## config.mk

```make
export PLATFORM = ihp-sg13g2
export DESIGN_NAME = calc_result_rx
export DESIGN_NICKNAME = d
export VERILOG_FILES = /design/src/rtl/calc_pkg.sv /design/src/rtl/calc_rx_mem.sv /design/src/rtl/calc_result_rx.sv
export SDC_FILE = /design/constraint.sdc
export NUM_CORES = 1
export LEC_CHECK = 0
export BUFFER_PORTS_ARGS = -buffer_cell sg13g2_buf_2
export CAP_MARGIN = 10
export CORE_MARGIN = 30
export CORE_UTILIZATION = 41
export CTS_BUF_LIST = sg13g2_buf_8
export CTS_CLUSTER_SIZE = 8
export DETAILED_ROUTE_END_ITERATION = 16
export HOLD_SLACK_MARGIN = 0.15
export PLACE_DENSITY = 0.64
export SETUP_SLACK_MARGIN = 0.15
export SLEW_MARGIN = 20
export SYNTH_ARGS = -nofsm -noshare
export SYNTH_HDL_FRONTEND = slang
export SYNTH_SLANG_ARGS = --single-unit
```

## constraint.sdc

```tcl
create_clock -name clk -period 2.3 [get_ports clk]
set_input_delay 0.115 -clock clk [delete_from_list [all_inputs] [get_ports clk]]
set_output_delay 0.115 -clock clk [all_outputs]
set_load 0.01 [all_outputs]
```

## src/rtl/calc_pkg.sv

```systemverilog
// Shared constants for the calc block and its result receiver.
// Occupancy classes used by the receive FIFO control.
package calc_pkg;

    localparam int DATA_W   = 32;
    localparam int RX_DEPTH = 8;

    typedef enum logic [1:0] {
        OCC_EMPTY   = 2'd0,
        OCC_PARTIAL = 2'd1,
        OCC_FULL    = 2'd2
    } occ_e;

endpackage

```

## src/rtl/calc_rx_mem.sv

```systemverilog
// Result FIFO storage: one synchronous write port,
// one combinational read port, no reset on the array.
module calc_rx_mem
    import calc_pkg::*;
#(
    parameter int DEPTH = RX_DEPTH,
    localparam int AW   = $clog2(DEPTH)
) (
    input  logic              clk,
    input  logic              we,
    input  logic [AW-1:0]     waddr,
    input  logic [DATA_W-1:0] wdata,
    input  logic [AW-1:0]     raddr,
    output logic [DATA_W-1:0] rdata
);

    logic [DATA_W-1:0] mem_q [DEPTH];

    always_ff @(posedge clk) begin
        if (we) begin
            mem_q[waddr] <= wdata;
        end
    end

    assign rdata = mem_q[raddr];

endmodule

```

## src/rtl/calc_result_rx.sv

```systemverilog
// Receive FIFO for calc results: pointers, occupancy,
// afull/overflow flags and the downstream handshake.
module calc_result_rx
    import calc_pkg::*;
#(
    parameter int DEPTH        = RX_DEPTH,
    parameter int AFULL_MARGIN = 2,
    localparam int AW          = $clog2(DEPTH),
    localparam int CW          = $clog2(DEPTH) + 1
) (
    input  logic              clk,
    input  logic              rst,
    input  logic [DATA_W-1:0] Z,
    input  logic              pushZ,
    output logic [DATA_W-1:0] outZ,
    output logic              pushO,
    input  logic              stopO,
    output logic              afull,
    output logic              overflow,
    output logic [CW-1:0]     count
);

    localparam logic [CW-1:0] FULL_CNT = CW'(DEPTH);
    localparam logic [CW-1:0] AFULL_TH = CW'(DEPTH - AFULL_MARGIN);

    logic [AW-1:0] wptr_q, wptr_d;
    logic [AW-1:0] rptr_q, rptr_d;
    logic [CW-1:0] count_q, count_d;
    logic          afull_q, afull_d;
    logic          ovf_q, ovf_d;

    occ_e          occ;
    logic          push;
    logic          pop;
    logic [DATA_W-1:0] rd_data;

    always_comb begin
        occ     = OCC_PARTIAL;
        wptr_d  = wptr_q;
        rptr_d  = rptr_q;
        count_d = count_q;
        if (count_q == '0) begin
            occ = OCC_EMPTY;
        end else if (count_q == FULL_CNT) begin
            occ = OCC_FULL;
        end
        pop  = (occ != OCC_EMPTY) && !stopO;
        // A full FIFO still accepts when the head leaves on the same edge.
        push = pushZ && ((occ != OCC_FULL) || pop);
        if (push) begin
            wptr_d = wptr_q + 1'b1;
        end
        if (pop) begin
            rptr_d = rptr_q + 1'b1;
        end
        unique case ({push, pop})
            2'b10:   count_d = count_q + 1'b1;
            2'b01:   count_d = count_q - 1'b1;
            default: count_d = count_q;
        endcase
        ovf_d   = ovf_q | (pushZ && !push);
        afull_d = (count_d >= AFULL_TH);
    end

    always_ff @(posedge clk) begin
        if (rst) begin
            wptr_q  <= '0;
            rptr_q  <= '0;
            count_q <= '0;
            afull_q <= 1'b0;
            ovf_q   <= 1'b0;
        end else begin
            wptr_q  <= wptr_d;
            rptr_q  <= rptr_d;
            count_q <= count_d;
            afull_q <= afull_d;
            ovf_q   <= ovf_d;
        end
    end

    calc_rx_mem #(
        .DEPTH(DEPTH)
    ) u_mem (
        .clk  (clk),
        .we   (push && !rst),
        .waddr(wptr_q),
        .wdata(Z),
        .raddr(rptr_q),
        .rdata(rd_data)
    );

    assign pushO    = (count_q != '0);
    assign outZ     = pushO ? rd_data : '0;
    assign afull    = afull_q;
    assign overflow = ovf_q;
    assign count    = count_q;

endmodule

```

* Word level (Yosys, flattened, before mapping)
Memory sizes are Yosys's and may differ from the RTL's. A register that Yosys moved wholly into a read port is not among the register bits. Index checks and enable logic that the tools add are counted.
Word-level totals: output and inout port bits 39, word-level logic and storage cells 35, RAM bits 256, bits of input ports 36, bits in registers 12, memories kept 1
Memories:
- u_mem.mem_q | words 8, width 32, read ports 1, clocked after Yosys merged registers in 1, write ports 1, line calc_rx_mem.sv:17 | logic [DATA_W-1:0] mem_q [DEPTH];
Cells by class: $add $sub $neg 4, eq/ne operators 4, reduce and logical (&&, ||, !) cells 11, muxes and demuxes 8, order comparisons 1, bitwise gates (word level) 1
Operators by type and width (number):
- 2-to-1 mux 32 bit | 1
- one-hot mux 4 bit (2 select lines) | 1
- adder 3 x 1 -> 3 bit, second input constant | 2
- 2-to-1 mux 3 bit | 2
- adder 4 x 1 -> 4 bit, second input constant | 1
- equality test 4 bit, second input constant | 1
- >= comparator 4 x 3 -> 1 bit, second input constant | 1
- logical AND 1 bit | 4
- zero test 4 bit | 1
- 2-to-1 mux 2 bit | 2
- nonzero test 4 bit | 1
- subtractor 4 x 1 -> 4 bit, second input constant | 1
- zero test 1 bit | 3
- equality test 2 x 1 -> 1 bit, second input constant | 1
- equality test 2 bit, second input constant | 1
- 2-to-1 mux 1 bit | 2
- inequality test 2 bit, second input constant | 1
- nonzero test 2 bit | 1
- logical OR 1 bit | 1
- OR 1 bit | 1

* Depth between registers and ports, before layout
Gate-level depths: netlist of the first run.
word-level depth 10, mapped depth 9, gate-level depth less buffers 5

* Cells and area by module
A second synthesis of the first run with hierarchy kept.
Unflattened totals: cells, all modules 808, area total of the unflattened synthesis 23001.1 sq um
Modules (own cells, without submodules):
- calc_rx_mem | sequential area each 12541.1 sq um, instances 1, area each 21509.7 sq um, cells each 700
- calc_result_rx | sequential area each 587.9 sq um, instances 1, area each 1491.4 sq um, cells each 108

* Worst setup path before layout of the first run
No wires, ideal clock.
kind register to register, from register count_q[3], in the netlist count[3], to memory u_mem.mem_q[5][10], cell stages (with the launch flop) 9, slack 1.098 ns, buffers on the path 3, required time 2.178 ns, data arrival time 1.080 ns, setup time 0.122 ns, clock period less this slack 1.202 ns, cell sequence dfrbpq_1 nor2b_2 nand3_1 and3_1 buf_4 nand3_1 buf_8 buf_16 mux2_1
On the way: longest elaborated chain between the ends 10, elaborated cells on any way between the ends 12, those cells by class 2 x eq/ne; 4 x mux; 6 x reduce/logical
RTL lines:
- from (decl) | line calc_result_rx.sv:28 | logic [CW-1:0] count_q, count_d;
- from (signal assigned) | line calc_result_rx.sv:75 | count_q <= count_d;
- equality test 4 bit | line calc_result_rx.sv:44 | end else if (count_q == FULL_CNT) begin
- 2-to-1 mux 2 bit | line calc_result_rx.sv:44
- 2-to-1 mux 2 bit (*) | line calc_result_rx.sv:42 | if (count_q == '0) begin
- nonzero test 2 bit | line calc_result_rx.sv:47 | pop = (occ != OCC_EMPTY) && !stopO;
- logical AND 1 bit | line calc_result_rx.sv:47
- logical OR 1 bit (*) | line calc_result_rx.sv:49 | push = pushZ && ((occ != OCC_FULL) || pop);
- logical AND 1 bit (*) | line calc_result_rx.sv:49
- logical AND 1 bit (*) | line calc_result_rx.sv:85 | .we (push && !rst),
- 2-to-1 mux 1 bit (*) | line calc_rx_mem.sv:20 | if (we) begin
- 2-to-1 mux 1 bit (implied by the code) (*) | line calc_rx_mem.sv:21 | mem_q[waddr] <= wdata;
- to (decl) | line calc_rx_mem.sv:17
Mark *: on every way between the ends. The rest lies on a longest branch, timed or not.

* Worst setup path after layout of the first run
from register count_q[0], in the netlist count[0], to output outZ[0]
On the way: longest elaborated chain between the ends 2
RTL lines:
- nonzero test 4 bit | line calc_result_rx.sv:92 | assign pushO = (count_q != '0);
- 2-to-1 mux 32 bit | line calc_result_rx.sv:93 | assign outZ = pushO ? rd_data : '0;
- to (decl) | line calc_result_rx.sv:15 | output logic [DATA_W-1:0] outZ,
Every way passes these cells.

==> results of run 1 <==
-- sequential cells by signal, summed over array words and instances, names as in the netlist, named ones only --
name,flops
u_mem.mem_q,256
afull,1
wptr_q,3
overflow,1
count,4
rptr_q,3
-- path summary, 6_finish.rpt --
kind	startpoint	endpoint	cells after the start	slack, ns
setup reg to reg	count[3]$_SDFF_PP0_	u_mem.mem_q[6][25]$_DFFE_PP_	6	0.63
hold / removal	rst	wptr_q[1]$_SDFFE_PP0P_	3	0.16
setup / recovery	count[0]$_SDFF_PP0_	outZ[0]	6	0.48
hold reg to reg	overflow$_SDFF_PP0_	overflow$_SDFF_PP0_	2	0.30
-- placed cells by master (no fill, tap or decap), types with 3 or more instances in the layout --
cell type / instances
nand4_1: 5
nand2b_1: 34
buf_2: 82
and3_1: 3
mux4_1: 64
nand2_1: 36
mux2_1: 258
dlygate4sd3_1: 34
tiehi: 271
and2_1: 3
buf_8: 50
a21oi_1: 35
dfrbpq_1: 271
buf_1: 71
nor3_1: 3
xor2_1: 3
nor2_1: 11
inv_1: 6
nand3_1: 9
o21ai_1: 4
-- final cells by class --
class                      count  area share [%]
sequential                   271           49.47
inverter                       5          0.1014
clock inverter                 1         0.02028
clock buffer                  49           4.307
multi-input combinational    480           31.81
tie                          271           7.329
timing repair buffer         190           6.957
-- logic make-up after synthesis --
| logic type | count (synthesis) | synth area share [%] |
|---|---|---|
| muxes | 322 | 30.51 |
| other | 1 | 0.03110 |
| xor gates and xnor gates | 5 | 0.3110 |
| DFF | 271 | 56.89 |
| and+or+nand+nor | 112 | 4.144 |
| AOI/OAI and AO/OA | 41 | 1.617 |
| buffers and inverters | 104 | 6.500 |
-- power by group --
group	switching [mW]	total (mW)	internal (mW)
clock	1.20	2.77	1.57
sequential	0.238	7.52	7.28
combinational	0.473	1.22	0.742
-- layer usage --
layer / vias to the layer above / wire [µm] / global-route usage (%)
Metal1: 3892 / - / -
Metal2: 3252 / 20980 / 13.77
Metal3: 64 / 18750 / 10.08
Metal4: 0 / 326 / 0
Metal5: - / 0 / 0
-- stage by stage --
step / cells / worst slack [ns]
6_report: 1267 / 0.4787
3_3_place_gp: 1183 / 0.6082
3_5_place_dp: 1183 / 0.6060
5_1_grt: 1267 / 0.2832
2_1_floorplan: 1126 / 1.098
4_1_cts: 1267 / 0.3938
-- what timing repair did --
action	CTS	global route
hold endpoints to repair	259	0
hold buffers	34	0
setup buffers	0	0
-- worst reg2reg max path, stage delays in order (launching register included) --
cell and delay (ns):
dfrbpq_1 0.23, nor2b_2 0.12, nand3_1 0.09, and2_1 0.15
nand3_1 0.44, buf_1 0.34, mux2_1 0.20
==> impl_metrics.env, run 1 <==
export IMPL_yosysTopAreaCell="dfrbpq_1"
export IMPL_finish_utilization_pct=47.33
export IMPL_drv_slew=0
export IMPL_synth_ff_type="dfrbpq_1"
export IMPL_p_leak_nw=2036
export IMPL_worst_slew_pin_slew_ns=0.5046
export IMPL_clockRootBuffer="buf_8"
export IMPL_ys_top_cells_by_count="dfrbpq_1 (271), mux2_1 (258), mux4_1 (64)"
export IMPL_via_per_inst=5.689
export IMPL_crit_buf_inv=4
export IMPL_drc=0
export IMPL_crit_family="buffers and inverters"
export IMPL_ir_worst_vdd_uv=5941
export IMPL_crit_arrival_ns=1.71
export IMPL_synth_area_um2=23340
export IMPL_yosys_register_bits=271
export IMPL_hold_viol=0
export IMPL_syn_area_per_cell_um2=27.26
export IMPL_grt_pass1_vias=8152
export IMPL_yosys_area_top_type_share_pct=56.89
export IMPL_final_seq_area_um2=13280
export IMPL_htreeDepth=3
export IMPL_yosysMostFrequentCell="dfrbpq_1"
export IMPL_critPathLaunchType="flip-flop"
export IMPL_grt_usage_pct=5.875
export IMPL_taps=0
export IMPL_syn_to_final_growth_pct=14.99
export IMPL_dpl_cell_area_um2=25120
export IMPL_path_clk_slew_ns=0.03
export IMPL_place_hpwl_um=29510
export IMPL_die_w_um=298.6
export IMPL_drtPass1Iterations=4
export IMPL_setup_tns_ns=0
export IMPL_holdWs_ns=0.1556
export IMPL_hold_class="in -> reg"
export IMPL_grt_pass1_wl_um=60710
export IMPL_wl_per_cell_um=31.61
export IMPL_ant_nets=0
export IMPL_period_minus_slack_ns=1.821
export IMPL_critPathMostFrequentCell="buf_1"
export IMPL_yosysWarningCount=1
export IMPL_gp_congestion=0.4944
export IMPL_num_antenna_cells=0
export IMPL_cap_violations=0
export IMPL_crit_type="reg -> out"
export IMPL_cp_slowest_cell="buf_1"
export IMPL_rows=63
export IMPL_fin_area_um2=26840
export IMPL_power_density_nw_per_um2=428.6
export IMPL_antenna_found_initial=0
export IMPL_synth_cell_types=30
export IMPL_slowest_delay_ns=0.29
export IMPL_routed_wirelength_um=40050
export IMPL_cts_sinks=271
export IMPL_io_pins=75
export IMPL_multi_input_area_um2=8537
export IMPL_drive_gt1_share_pct=10.89
export IMPL_die_area_um2=89150
export IMPL_core_area_um2=56700
export IMPL_nNetsFinal=1298
export IMPL_cts_resized=0
export IMPL_end_kind="output port"
export IMPL_drt_iter0_markers=309
export IMPL_rsz0062_at_grt="false"
export IMPL_grt_overflow=0
export IMPL_clk_latency_ns=0.29
export IMPL_fp_dieH_um=298.6
export IMPL_status="complete, no violations"
export IMPL_port_buffers=74
export IMPL_maxSlewHeadroom_pct=79.88
export IMPL_yosysSeqAreaShare_pct=56.89
export IMPL_syn_inst=856
export IMPL_finalPower_mw=11.50
export IMPL_synth_area_top_cells="dfrbpq_1 (57%), mux2_1 (20%), mux4_1 (10%)"
export IMPL_clockBufferDepth=3
export IMPL_finalSetupViolCount=0
export IMPL_drv_fanout=0
export IMPL_initial_utilization_pct=41.16
export IMPL_finalClockSkew_ns=0.01207
export IMPL_crit_required_ns=2.18
export IMPL_cts_made_buffers=43
export IMPL_crit_chain="buf_1, nor4_1, buf_1, buf_1, a21oi_1, buf_2"
export IMPL_post_route_period_util_pct=79.19
export IMPL_max_freq_mhz=549.1
export IMPL_via_count=7208
export IMPL_cts_tree="done"
export IMPL_n_fill_cell=3133
export IMPL_path_max_fanout=8
export IMPL_grt_max_degree=9
(Power assumes the default switching activity.)
==> run 2: changes to the inputs <==
--- a/config.mk
+++ b/config.mk
@@ -13,7 +13,7 @@
 export CTS_CLUSTER_SIZE = 8
 export DETAILED_ROUTE_END_ITERATION = 16
 export HOLD_SLACK_MARGIN = 0.15
-export PLACE_DENSITY = 0.64
+export PLACE_DENSITY = 0.66
 export SETUP_SLACK_MARGIN = 0.15
 export SLEW_MARGIN = 20
 export SYNTH_ARGS = -nofsm -noshare
==> constraint.sdc (replaced) <==
create_clock -name clk -period 1.6 [get_ports clk]
set_input_delay 0.08 -clock clk [delete_from_list [all_inputs] [get_ports clk]]
set_output_delay 0.08 -clock clk [all_outputs]
set_load 0.01 [all_outputs]
==> run 2 against run 1 <==
  * Worst setup slack got worse by 0.26 ns
  * Critical endpoint is now u_mem.mem_q[2][19]$_DFFE_PP_
  * Wire length is 4.4% lower
  * Combinational power is 49% higher
  * Global-route usage is 0.27 points lower
  * Total power increased by 44%
  * Hold slack improved by 0.15 ns
  * Clock power is 43% higher
  * Count of clock-buffer cells in the layout stayed put
  * Core utilization rose by 1.2 points
  * Critical path depth grew 2
  * Register-to-register slack worse by 0.41 ns
==> impl_metrics.env, run 2 (synthesis gave the netlist of run 1 again) <==
export IMPL_status="complete, no violations"
export IMPL_path_max_fanout=7
export IMPL_routed_wirelength_um=38300
export IMPL_setup_tns_ns=0
export IMPL_path_clk_slew_ns=0.03
export IMPL_n_fill_cell=3093
export IMPL_cts_sinks=271
export IMPL_syn_to_final_growth_pct=18.01
export IMPL_hold_viol=0
export IMPL_drc=0
export IMPL_finalClockSkew_ns=0.007398
export IMPL_finalSetupViolCount=0
export IMPL_die_w_um=298.6
export IMPL_crit_required_ns=1.77
export IMPL_io_pins=75
export IMPL_finalPower_mw=16.59
export IMPL_drv_fanout=0
export IMPL_grt_pass1_wl_um=58710
export IMPL_port_buffers=74
export IMPL_holdWs_ns=0.3104
export IMPL_crit_family="buffers and inverters"
export IMPL_via_per_inst=5.637
export IMPL_drv_slew=0
export IMPL_grt_usage_pct=5.609
export IMPL_maxSlewHeadroom_pct=89.89
export IMPL_worst_slew_pin_slew_ns=0.2535
export IMPL_slowest_delay_ns=0.22
export IMPL_nNetsFinal=1324
export IMPL_fp_dieH_um=298.6
export IMPL_rsz0062_at_grt="true"
export IMPL_crit_chain="nor2b_2, nand3_1, buf_4, and2_1, nand3_1, buf_1, buf_1, mux2_1"
export IMPL_final_cell_mix="tiehi (271), dfrbpq_1 (265), mux2_1 (258), buf_2 (101), buf_8 (66)"
export IMPL_initial_utilization_pct=41.16
export IMPL_core_area_um2=56700
export IMPL_largest_reg_flops=256
export IMPL_via_count=7288
export IMPL_post_route_period_util_pct=86.54
export IMPL_ant_nets=0
export IMPL_max_freq_mhz=722.2
export IMPL_fin_area_um2=27540
export IMPL_clockBufferDepth=3
export IMPL_hold_class="reg -> reg"
export IMPL_taps=0
export IMPL_crit_type="reg -> reg"
export IMPL_crit_arrival_ns=1.55
export IMPL_dpl_cell_area_um2=25380
export IMPL_rows=63
export IMPL_grt_pass1_vias=8248
export IMPL_top_register="u_mem.mem_q"
export IMPL_cap_violations=0
export IMPL_placedCellCount=1193
export IMPL_drtPass1Iterations=4
export IMPL_gp_congestion=0.4975
export IMPL_layoutNonFillerInstCount=1293
export IMPL_period_minus_slack_ns=1.385
export IMPL_crit_buf_inv=3
export IMPL_p_leak_nw=2004
export IMPL_clockRootBuffer="buf_8"
export IMPL_final_common_cell="tiehi"
export IMPL_drive_gt1_share_pct=15.78
export IMPL_cts_made_buffers=43
export IMPL_clk_latency_ns=0.29
export IMPL_num_antenna_cells=0
export IMPL_end_kind="flip-flop"
export IMPL_place_hpwl_um=28150
export IMPL_grt_max_degree=9
export IMPL_antenna_found_initial=0
export IMPL_cp_slowest_cell="dfrbpq_2"
export IMPL_power_density_nw_per_um2=602.4
export IMPL_drt_iter0_markers=147
export IMPL_grt_overflow=0
export IMPL_wl_per_cell_um=29.62
export IMPL_die_area_um2=89150
export IMPL_cts_tree="done"
export IMPL_htreeDepth=3
export IMPL_critPathLaunchType="flip-flop"
export IMPL_ir_worst_vdd_uv=8989
-- run 2: per-stage QoR --
stage / util (%) / setup WS (ns)
finish: 48.58 / 0.2153
CTS: 48.08 / 0.1511
global placement: 44.76 / 0.1749
global route: 48.58 / 0.1303
detailed placement: 44.76 / 0.1142
floorplan: - / 0.3982
-- run 2: report_power, final --
group          internal (mW)  switching [mW]
Combinational           1.13           0.689
Sequential              10.5           0.333
Clock                   2.26            1.71
-- run 2: final cells by class --
| cell class | instances | area [µm²] | share of cell area (%) |
|---|---|---|---|
| Clock buffer | 49 | 1156 | 4.197 |
| Clock inverter | 1 | 5.443 | 0.01976 |
| Inverter | 5 | 27.22 | 0.09882 |
| Multi-Input combinational cell | 480 | 8569 | 31.12 |
| Sequential cell | 271 | 13290 | 48.24 |
| Tie cell | 271 | 1967 | 7.141 |
| Timing Repair Buffer | 216 | 2529 | 9.184 |
-- run 2: per-layer routing --
layer | share of wire, % | vias up | routed length, µm | global-route usage (%)
Metal1 | - | 3954 | - | -
Metal2 | 53 | 3308 | 20230 | 12.91
Metal3 | 47 | 26 | 17930 | 9.812
Metal4 | 0.37 | 0 | 140 | 0
Metal5 | 0 | - | 0 | 0
-- run 2: final timing paths --
check                            from                            to  slack, ns  cells past startpoint
setup / recovery  count[3]$_SDFF_PP0_  u_mem.mem_q[2][19]$_DFFE_PP_       0.22                      8
setup reg to reg  count[3]$_SDFF_PP0_  u_mem.mem_q[2][19]$_DFFE_PP_       0.22                      8
hold reg to reg   overflow$_SDFF_PP0_           overflow$_SDFF_PP0_       0.31                      2
hold / removal    overflow$_SDFF_PP0_           overflow$_SDFF_PP0_       0.31                      2
-- run 2: what timing repair did --
action / CTS / global route
setup buffers: 3 / 12
pin swaps: 1 / 1
gates resized for setup: 20 / 33
setup endpoints to repair: 115 / 227
hold endpoints to repair: 262 / 0
hold buffers: 35 / 0
-- run 2: worst register-to-register path: stages (launching register included) --
cell and delay (ns):
dfrbpq_2 0.22, nor2b_2 0.14, nand3_1 0.09, buf_4 0.10, and2_1 0.11, nand3_1 0.07, buf_1 0.16, buf_1 0.18
mux2_1 0.19
==> run 3: changes to the inputs <==
--- a/config.mk
+++ b/config.mk
@@ -5,6 +5,7 @@
 export SDC_FILE = /design/constraint.sdc
 export NUM_CORES = 1
 export LEC_CHECK = 0
+export ABC_AREA = 1
 export BUFFER_PORTS_ARGS = -buffer_cell sg13g2_buf_2
 export CAP_MARGIN = 10
 export CORE_MARGIN = 30
@@ -14,7 +15,6 @@
 export DETAILED_ROUTE_END_ITERATION = 16
 export HOLD_SLACK_MARGIN = 0.15
 export PLACE_DENSITY = 0.66
-export SETUP_SLACK_MARGIN = 0.15
 export SLEW_MARGIN = 20
 export SYNTH_ARGS = -nofsm -noshare
 export SYNTH_HDL_FRONTEND = slang
==> run 3 against run 2 <==
  * Sequential share of layout area decreased by 1.2 points
  * Final area increased by 2.5%
  * Cell count increased by 50%
  * Non-clock buffer count increased by 77
  * Count of clock-buffer cells in the layout unchanged
  * Register-to-register slack got worse by 0.13 ns
  * Critical path depth decreased by 1
  * Total power increased by 5.3%
  * Fmax decreased by 8.5%
  * Via count increased by 47%
  * Global-route usage increased by 0.89 points
  * First-iteration DRC count increased to 2.6 times the previous value
  * Highest routed layer unchanged
==> impl_metrics.env, run 3 <==
export IMPL_path_max_fanout=4
export IMPL_worst_slew_pin_slew_ns=0.2861
export IMPL_yosys_register_bits=271
export IMPL_yosysWarningCount=1
export IMPL_grt_pass1_vias=10861
export IMPL_period_minus_slack_ns=1.513
export IMPL_drv_fanout=0
export IMPL_yosysTopAreaCell="dfrbpq_1"
export IMPL_p_leak_nw=1924
export IMPL_synth_ff_type="dfrbpq_1"
export IMPL_drt_iter0_markers=388
export IMPL_top_register="u_mem.mem_q"
export IMPL_final_common_cell="o21ai_1"
export IMPL_crit_required_ns=1.77
export IMPL_crit_type="reg -> reg"
export IMPL_cts_sinks=271
export IMPL_cap_violations=0
export IMPL_cts_made_buffers=43
export IMPL_drtPass1Iterations=4
export IMPL_syn_area_per_cell_um2=16.46
export IMPL_die_area_um2=89800
export IMPL_synth_area_um2=23550
export IMPL_max_freq_mhz=660.9
export IMPL_yosys_area_top_type_share_pct=56.37
export IMPL_rows=63
export IMPL_io_pins=75
export IMPL_setup_ws_ns=0.08697
export IMPL_gp_congestion=0.4946
export IMPL_grt_overflow=0
export IMPL_syn_inst=1431
export IMPL_crit_chain="nor2_2, nand2_2, nor3_2, a21oi_1, dlygate4sd3_1, nor2_1, dlygate4sd3_1"
export IMPL_wl_per_cell_um=23.31
export IMPL_cp_slowest_cell="dlygate4sd3_1"
export IMPL_die_w_um=299.7
export IMPL_ir_worst_vdd_uv=11640
export IMPL_maxSlewHeadroom_pct=88.59
export IMPL_end_kind="flip-flop"
export IMPL_yosysMostFrequentCell="o21ai_1"
export IMPL_slowest_delay_ns=0.39
export IMPL_layoutNonFillerInstCount=1934
export IMPL_place_hpwl_um=33950
export IMPL_hold_class="in -> reg"
export IMPL_synth_area_top_cells="dfrbpq_1 (56%), o21ai_1 (15%), nand2_1 (8.3%)"
export IMPL_pre_cts_ws_ns=0.09234
export IMPL_reg2reg_from="count[2]$_SDFF_PP0_"
export IMPL_placedCellCount=1847
export IMPL_crit_arrival_ns=1.69
export IMPL_largest_reg_flops=256
export IMPL_critPathCapture="overflow$_SDFF_PP0_"
export IMPL_grt_max_degree=9
export IMPL_htreeDepth=3
export IMPL_hold_viol=0
export IMPL_port_buffers=74
export IMPL_syn_to_final_growth_pct=19.86
export IMPL_grt_usage_pct=6.501
export IMPL_via_per_inst=5.524
export IMPL_drive_gt1_share_pct=10.96
export IMPL_path_clk_slew_ns=0.03
export IMPL_r2r_end="overflow$_SDFF_PP0_"
export IMPL_clk_latency_ns=0.29
export IMPL_drc=0
export IMPL_fp_dieH_um=299.7
export IMPL_num_antenna_cells=0
export IMPL_power_density_nw_per_um2=618.8
export IMPL_clockBufferDepth=3
export IMPL_critPathMostFrequentCell="dlygate4sd3_1"
export IMPL_clockRootBuffer="buf_8"
export IMPL_crit_start="count[2]$_SDFF_PP0_"
export IMPL_yosysSeqAreaShare_pct=56.37
export IMPL_cts_tree="done"
export IMPL_grt_pass1_wl_um=70420
export IMPL_core_area_um2=56930
export IMPL_final_cell_mix="o21ai_1 (388), tiehi (271), nand2_1 (270), dfrbpq_1 (270), buf_1 (120)"
export IMPL_antenna_found_initial=0
export IMPL_finalClockSkew_ns=0.007682
export IMPL_routed_wirelength_um=45090
export IMPL_ant_nets=0
export IMPL_status="complete, no violations"
export IMPL_critPathLaunchType="flip-flop"
export IMPL_post_route_period_util_pct=94.56
export IMPL_n_fill_cell=3356
export IMPL_synth_cell_types=25
export IMPL_r2r_cells=7
export IMPL_ys_top_cells_by_count="o21ai_1 (388), dfrbpq_1 (271), nand2_1 (270)"
export IMPL_r2r_slack_ns=0.09
export IMPL_taps=0
export IMPL_nNetsFinal=1965
export IMPL_initial_utilization_pct=41.37
export IMPL_finalSetupViolCount=0
export IMPL_via_count=10684
export IMPL_drv_slew=0
## run 3: changes by cell type in the layout (fill, tap and decap cells not counted), sizes merged, moves of 64 or more
cell   change
o21ai    +384
nand2    +240
mux2     -226
inv      +111
buf       +79
a21oi     +67
mux4      -64
## run 3: layer usage
metal | track usage, % | wire (µm) | vias to the layer above
Metal1 | - | - | 5714
Metal4 | 0.04738 | 1096 | 0
Metal2 | 15.76 | 23650 | 4797
Metal5 | 0 | 0 | -
Metal3 | 10.69 | 20340 | 173
## run 3: repair_timing
item,CTS,global route
setup buffers,2,2
gates cloned,0,0
endpoints found under the hold margin,216,0
hold buffers,33,0
endpoints found under the setup margin,29,72
pin swaps,0,5
gates resized for setup,12,34
## run 3: power breakdown
group | switching (mW) | internal, mW | total [mW]
clock network | 1.73 | 2.26 | 3.99
registers | 0.339 | 10.6 | 10.9
logic | 1.51 | 1.06 | 2.57
total | 3.58 | 13.9 | 17.5
## run 3: stage by stage
step	cell area (µm²)	setup TNS [ns]	power (mW)	hold slack, ns	utilization [%]
2_1_floorplan	25510	0	12.55	0.2058	-
5_1_grt	28230	-0.02530	18.17	0.1561	49.59
6_report	28230	0	17.47	0.1600	49.59
4_1_cts	28090	-0.001387	17.51	0.1590	49.34
3_3_place_gp	26330	0	13.40	0.2750	46.26
3_5_place_dp	26340	0	13.47	0.2790	46.27
## run 3: kinds of logic (layout without fill, tap and decap cells)
group,count (synthesis),in the layout,share of synthesized area (%)
AND/OR/NAND/NOR,378,378,12.33
XOR/XNOR,1,1,0.06164
buffers and inverters,226,459,8.367
AO/OA/AOI/OAI,522,522,20.37
flip-flops,271,271,56.37
multiplexers,32,32,2.465
other,1,271,0.03082
## run 3: layout make-up
type / instances / area (µm²) / share of cell area (%)
Clock buffer: 49 / 1156 / 4.094
Multi-Input combinational cell: 933 / 8317 / 29.46
Sequential cell: 271 / 13280 / 47.04
Clock inverter: 1 / 5.443 / 0.01928
Inverter: 116 / 642.3 / 2.275
Tie cell: 271 / 1967 / 6.967
Timing Repair Buffer: 293 / 2863 / 10.14
## run 3: critical path: cells and delay by family (launching register included)
| kind | cells | cell delay [ns] |
|---|---|---|
| compound gates | 1 | 0.09 |
| simple gates | 4 | 0.33 |
| flops | 1 | 0.21 |
| buf+inv | 2 | 0.76 |
## run 3: worst min-delay path by stage
stage / depth (start not counted) / start / slack, ns / to
floorplan: 2 / pushZ / 0.21 / overflow$_SDFF_PP0_
global placement: 2 / u_mem.mem_q[5][2]$_DFFE_PP_ / 0.28 / u_mem.mem_q[5][2]$_DFFE_PP_
detailed placement: 2 / u_mem.mem_q[5][3]$_DFFE_PP_ / 0.28 / u_mem.mem_q[5][3]$_DFFE_PP_
CTS: 3 / Z[6] / 0.16 / u_mem.mem_q[5][6]$_DFFE_PP_
global route: 3 / Z[6] / 0.16 / u_mem.mem_q[5][6]$_DFFE_PP_
finish: 3 / Z[6] / 0.16 / u_mem.mem_q[5][6]$_DFFE_PP_
